==> src/rtl/clut_videogen_pipeline.sv <==
// clut_videogen_pipeline
//   Palette-lookup video output stage. A pixel index and bank select are
//   registered onto an external colour memory bus. The returned {B,G,R} word
//   is scaled by a frame-rate fade level and registered onto the colour
//   outputs. SYNC and BLANK follow through delay taps, so they stay aligned
//   with the colour data.
// Ports
//   CLK_6MD, reset      pixel clock; synchronous active-high reset
//   enable              pixel clock enable; when low, every register holds
//   D, BANK             palette index and bank; prom_addr = {BANK,D}, registered
//   SYNC_IN, BLANK_IN   sync and blank, aligned with D
//   SYNC, BLANK         sync and blank, delayed to line up with RED/GREEN/BLUE
//   RED, GREEN, BLUE    scaled colour outputs
//   prom_addr, prom_ce  colour memory address and enable (prom_ce = enable)
//   prom_data           colour memory read data {B,G,R}
//   fade_start/dir/rate fade request; dir 0 = fade out, 1 = fade in;
//                       frames per step = fade_rate+1
//   fade_busy, fade_done  fade in progress; one-cycle pulse when a fade ends
module clut_videogen_pipeline #(
  parameter int unsigned INDEX_W      = 8,
  parameter int unsigned BANK_W       = 1,
  parameter int unsigned COLOR_W      = 4,
  parameter int unsigned PROM_LATENCY = 1,
  parameter int unsigned RATE_W       = 4
) (
  input  logic                        CLK_6MD,
  input  logic                        reset,
  input  logic                        enable,
  input  logic [INDEX_W-1:0]          D,
  input  logic [BANK_W-1:0]           BANK,
  input  logic                        SYNC_IN,
  input  logic                        BLANK_IN,
  output logic                        SYNC,
  output logic                        BLANK,
  output logic [COLOR_W-1:0]          RED,
  output logic [COLOR_W-1:0]          GREEN,
  output logic [COLOR_W-1:0]          BLUE,
  output logic [BANK_W+INDEX_W-1:0]   prom_addr,
  output logic                        prom_ce,
  input  logic [3*COLOR_W-1:0]        prom_data,
  input  logic                        fade_start,
  input  logic                        fade_dir,
  input  logic [RATE_W-1:0]           fade_rate,
  output logic                        fade_busy,
  output logic                        fade_done
);

  localparam int unsigned ADDR_W = BANK_W + INDEX_W;
  localparam int unsigned TAPS   = PROM_LATENCY + 1;
  localparam int unsigned PROD_W = 2 * COLOR_W + 1;
  localparam logic [COLOR_W-1:0] LEVEL_MAX = '1;

  typedef enum logic [0:0] {S_IDLE, S_RAMP} state_t;

  // Scale one channel by (level+1)/2^COLOR_W, rounding down
  function automatic logic [COLOR_W-1:0] scale(input logic [COLOR_W-1:0] c,
                                               input logic [COLOR_W-1:0] lvl);
    logic [PROD_W-1:0] p;
    p = PROD_W'(c) * PROD_W'(PROD_W'(lvl) + PROD_W'(1));
    return COLOR_W'(p >> COLOR_W);
  endfunction

  logic [ADDR_W-1:0]  addr_q, addr_d;
  logic [TAPS-1:0]    sync_tap_q, sync_tap_d;
  logic [TAPS-1:0]    blank_tap_q, blank_tap_d;
  logic               sync_out_q, sync_out_d;
  logic               blank_out_q, blank_out_d;
  logic [COLOR_W-1:0] red_q, red_d, green_q, green_d, blue_q, blue_d;
  logic               sync_prev_q, sync_prev_d;
  state_t             state_q, state_d;
  logic [COLOR_W-1:0] level_q, level_d;
  logic               dir_q, dir_d;
  logic [RATE_W-1:0]  rate_q, rate_d;
  logic [RATE_W-1:0]  cnt_q, cnt_d;
  logic               done_q, done_d;

  logic               frame_tick_c;
  logic               blank_dly_c;
  logic [COLOR_W-1:0] start_target_c;
  logic [COLOR_W-1:0] ramp_target_c;
  logic [COLOR_W-1:0] level_step_c;

  // Pixel pipeline: address stage, sync/blank taps, scaled colour output
  always_comb begin
    addr_d      = {BANK, D};
    sync_tap_d  = {sync_tap_q[TAPS-2:0], SYNC_IN};
    blank_tap_d = {blank_tap_q[TAPS-2:0], BLANK_IN};
    // The last tap lines up with the memory data for the same pixel
    blank_dly_c = blank_tap_q[TAPS-1];
    sync_out_d  = sync_tap_q[TAPS-1];
    blank_out_d = blank_dly_c;
    red_d       = blank_dly_c ? '0 : scale(prom_data[COLOR_W-1:0], level_q);
    green_d     = blank_dly_c ? '0 : scale(prom_data[2*COLOR_W-1:COLOR_W], level_q);
    blue_d      = blank_dly_c ? '0 : scale(prom_data[3*COLOR_W-1:2*COLOR_W], level_q);
  end

  // Fade engine: frame tick on the SYNC_IN rising edge, level ramps one step per rate+1 ticks
  always_comb begin
    sync_prev_d    = SYNC_IN;
    frame_tick_c   = SYNC_IN & ~sync_prev_q;
    state_d        = state_q;
    level_d        = level_q;
    dir_d          = dir_q;
    rate_d         = rate_q;
    cnt_d          = cnt_q;
    done_d         = 1'b0;
    start_target_c = fade_dir ? LEVEL_MAX : '0;
    ramp_target_c  = dir_q ? LEVEL_MAX : '0;
    // Saturating step toward the target
    if (dir_q) begin
      level_step_c = (level_q == LEVEL_MAX) ? level_q : level_q + COLOR_W'(1);
    end else begin
      level_step_c = (level_q == '0) ? level_q : level_q - COLOR_W'(1);
    end

    unique case (state_q)
      S_IDLE: begin
        // A start request takes priority over a tick arriving in the same cycle
        if (fade_start) begin
          if (level_q == start_target_c) begin
            done_d = 1'b1;
          end else begin
            dir_d   = fade_dir;
            rate_d  = fade_rate;
            cnt_d   = '0;
            state_d = S_RAMP;
          end
        end
      end
      S_RAMP: begin
        if (frame_tick_c) begin
          if (cnt_q == rate_q) begin
            cnt_d   = '0;
            level_d = level_step_c;
            if (level_step_c == ramp_target_c) begin
              state_d = S_IDLE;
              done_d  = 1'b1;
            end
          end else begin
            cnt_d = cnt_q + RATE_W'(1);
          end
        end
      end
      default: state_d = S_IDLE;
    endcase
  end

  // Reset wins over enable; otherwise everything advances only on enabled cycles
  always_ff @(posedge CLK_6MD) begin
    if (reset) begin
      addr_q      <= '0;
      sync_tap_q  <= '0;
      blank_tap_q <= '1;
      sync_out_q  <= 1'b0;
      blank_out_q <= 1'b1;
      red_q       <= '0;
      green_q     <= '0;
      blue_q      <= '0;
      sync_prev_q <= 1'b0;
      state_q     <= S_IDLE;
      level_q     <= LEVEL_MAX;
      dir_q       <= 1'b0;
      rate_q      <= '0;
      cnt_q       <= '0;
      done_q      <= 1'b0;
    end else if (enable) begin
      addr_q      <= addr_d;
      sync_tap_q  <= sync_tap_d;
      blank_tap_q <= blank_tap_d;
      sync_out_q  <= sync_out_d;
      blank_out_q <= blank_out_d;
      red_q       <= red_d;
      green_q     <= green_d;
      blue_q      <= blue_d;
      sync_prev_q <= sync_prev_d;
      state_q     <= state_d;
      level_q     <= level_d;
      dir_q       <= dir_d;
      rate_q      <= rate_d;
      cnt_q       <= cnt_d;
      done_q      <= done_d;
    end
  end

  assign prom_addr = addr_q;
  assign prom_ce   = enable;
  assign SYNC      = sync_out_q;
  assign BLANK     = blank_out_q;
  assign RED       = red_q;
  assign GREEN     = green_q;
  assign BLUE      = blue_q;
  assign fade_busy = (state_q == S_RAMP);
  assign fade_done = done_q;

endmodule

==> config.mk <==
export PLATFORM = ihp-sg13g2
export DESIGN_NAME = clut_videogen_pipeline
export DESIGN_NICKNAME = d
export VERILOG_FILES = /design/src/rtl/clut_videogen_pipeline.sv
export SDC_FILE = /design/constraint.sdc
export NUM_CORES = 1
export LEC_CHECK = 0
export BUFFER_PORTS_ARGS = -buffer_cell sg13g2_buf_2
export CAP_MARGIN = 20
export CORE_MARGIN = 30
export CORE_UTILIZATION = 30
export CTS_CLUSTER_DIAMETER = 60
export CTS_CLUSTER_SIZE = 4
export DETAILED_ROUTE_END_ITERATION = 6
export PLACE_DENSITY = 0.44
export SYNTH_ARGS = -nofsm -noshare
export SYNTH_HDL_FRONTEND = slang
export SYNTH_SLANG_ARGS = --single-unit
==> constraint.sdc <==
create_clock -name CLK_6MD -period 1.9 [get_ports CLK_6MD]
set_input_delay 0.38 -clock CLK_6MD [delete_from_list [all_inputs] [get_ports CLK_6MD]]
set_output_delay 0.38 -clock CLK_6MD [all_outputs]
set_load 0.005 [all_outputs]
==> metrics.txt <==
DR vias/cell=5.94; Cells after Synth=roughly 600; CTS tree=built; Routed WL=roughly 19 mm; Setup CP Type=register to register; cell-internal power=1.69 mW; Worst path depth=11; sw power=0.427 mW; first-pass GRT wire length=29.3 mm; dpl hpwl=15.6 mm; total CTS buffers=9; Clock Latency Late Sink=0.18 ns; H-tree depth=3; final worst setup slack=0.119 ns; Setup Skew=0.00357 ns; GRT Total Usage=5.25%; # DRC=0; CTS Buffer Depth=2; Clock power frac=29.0%; synth warn=1; Area growth syn-to-layout=19.8%; final worst path period share=between 90% and 100%; worst slack, placed=-0.00761 ns; slowest stage cell on the critical path=a221oi_1; Max Fanout on Critical Path=7; top cell type's share of synthesized area=27.6%; Worst Reg2Reg Path Length in Cells=11; Worst setup EP type=register; Final #Nets=about 800; Slew HR=slightly above 80%; core footprint=between 20000 and 25000 µm²; vias in the first global route=between 4000 and 5000; multi-input logic area=4770 µm²; Hold Path Class=register to register; P per Cell Area=roughly 240 nW/µm²; worst path bufs/invs=2; share of cells above drive strength 1=13.6%; via count=~4500; critical path's top delay family=compound AO/OA/AOI/OAI gates; # fillers=1674; worst path arrival time=1.83 ns; max-fanout violation count=0; Fin. Hold Viols=0; Routed WL per cell=24.7 µm; crit-path cells=xor2_1, buf_1, a221oi_1, or3_1, buf_2, nand4_1, a22oi_1, xnor2_1, nor2b_1, a22oi_1, o21ai_1; #FFs+latches synth=42; Final Core Density=between 30 and 40%; largest net degree at the start of global routing=9; LEAKAGE=992 nW; Slew Viols, Final=0; Switching Share=20.1%; Final GP Congestion=just over 0.5; # IOs=58; Tmin final=1.78 ns; CTS sink cnt=42; Final ANT Viol Nets=0; Pre-Repair DR Iteration Count=5; Seq/Total Area, Yosys=between 20 and 30%; tap cell count=0; critical path's largest stage delay=0.24 ns; Overflow after GRT=0; Peak Freq=0.561 GHz; Crit path top cell by count=a22oi_1; Buffers on Ports=57; Max VDD drop=0.00445 V; CTS root buf=buf_8; clk slew on worst S/H paths=0.03 ns; # setup viols final=0; RSZ-0062 raised after global routing=false; ranking of synthesized cells by area=dfrbpq_1 28%, nand2_1 7.9%, a21oi_1 7.7%; worst hold stages=2; row count=41; max-cap viol count=0; Initial Utilization=30.6%; initial antenna violation count=0; sequential cell area=2060 µm²; Primary FF master, synth=dfrbpq_1; setup TNS=0 ns; Combinational Power Share=13.4%; area leader, netlist=dfrbpq_1; status=finished, final reports clean; die area=47400 µm²; Die W=218 µm; Critical Path Start Type=register; Die H=around 220 µm; Synth Cell Area=7460 µm²; antenna diode count=0; syn avg cell area=12.5 µm²; Reg power frac=57.7%; number of distinct library cells after synthesis=35; worst-margin pin slew=0.491 ns; DR iter-0 viols=around 200; Critical Path RT=1.95 ns
area by class of cell:
class                   instances  area share, %
tie cells                      42           3.41
inverters                      16          0.974
multi-input cells             481           53.4
flip-flops and latches         42           23.0
repair buffers                168           16.5
clock inverters                 6          0.365
clock buffers                   9           2.37
power groups by stage:
stage	clock network [mW]	registers, mW	logic [mW]
3_3_place_gp	0	1.23	0.278
2_1_floorplan	0	1.23	0.180
4_1_cts	0.645	1.22	0.280
6_report	0.614	1.22	0.284
3_5_place_dp	0	1.23	0.279
5_1_grt	0.677	1.23	0.318
cells by family after synthesis:
| family | after synthesis | synth area share (%) |
|---|---|---|
| buffers and inverters | 74 | 8.41 |
| AND/OR/NAND/NOR | 274 | 32.3 |
| other | 1 | 0.0973 |
| XOR/XNOR | 32 | 6.22 |
| flip-flops | 42 | 27.6 |
| AO/OA/AOI/OAI | 160 | 21.7 |
| multiplexers | 15 | 3.65 |
what timing repair did:
item	CTS	global route
hold buffers	0	0
gates resized for setup	0	9
setup buffers	0	12
endpoints found under the setup margin	0	11
per-stage QoR:
stage / hold WS (ns) / area [µm²] / power [mW] / cells
detailed placement: 0.276 / 8560 / 1.51 / 737
floorplan: 0.270 / 7760 / 1.41 / 639
CTS: 0.285 / 8800 / 2.15 / 752
global placement: 0.274 / 8560 / 1.51 / 737
global route: 0.303 / 8940 / 2.22 / 764
finish: 0.281 / 8940 / 2.12 / 764
flip-flops by register name (all words and copies together), names as in the netlist:
name / count
BLANK: 1
BLUE: 4
GREEN: 4
RED: 4
SYNC: 1
blank_tap_q: 2
cnt_q: 4
dir_q: 1
fade_busy: 1
fade_done: 1
level_q: 4
prom_addr: 9
rate_q: 4
sync_tap_q: 2
routing by layer:
layer / wire length [µm] / GRT usage (%) / vias to the layer above
Metal1: - / - / 2384
Metal2: 9740 / 12.8 / 2039
Metal3: 8480 / 8.61 / 117
Metal4: 649 / 0 / 0
Metal5: 0 / 0 / -
path summary, 6_finish.rpt:
kind / startpoint / to / slack, ns
worst min register to register: GREEN[1] / GREEN[1] / 0.28
worst min-delay path: GREEN[1] / GREEN[1] / 0.28
worst max register to register: level_q[0] / BLUE[2] / 0.12
worst max-delay path: level_q[0] / BLUE[2] / 0.12
cells in the final DEF (no fill, tap or decap), drive strengths merged, types with 15 or more instances in the layout:
cell type and n:
buf 177, nand2 82, a21oi 67, o21ai 49, tiehi 42, dfrbpq 42
nor2 38, and2 29, nand3 27, xnor2 23, inv 22, nand4 19
a21o 18, a22oi 16, nor2b 16, mux2 15, nand2b 15
worst register-to-register path, delay by kind of cell, from the launching register on:
kind / cells / stage delay [ns]
flops: 1 / 0.22
buf+inv: 2 / 0.20
xor+xnor: 2 / 0.27
simple gates: 3 / 0.42
compound gates: 4 / 0.54
synth_stat cells, types with 8 or more instances:
master	n
a21o_1	18
a21oi_1	63
a221oi_1	10
a22oi_1	16
and2_1	29
and3_1	8
buf_1	32
buf_2	20
dfrbpq_1	42
inv_1	16
mux2_1	15
nand2_1	81
nand2b_1	14
nand3_1	27
nand3b_1	9
nand4_1	19
nor2_1	38
nor2b_1	16
nor3_1	9
o21ai_1	49
or2_1	10
xnor2_1	23
xor2_1	9
(Power assumes the default switching activity.)
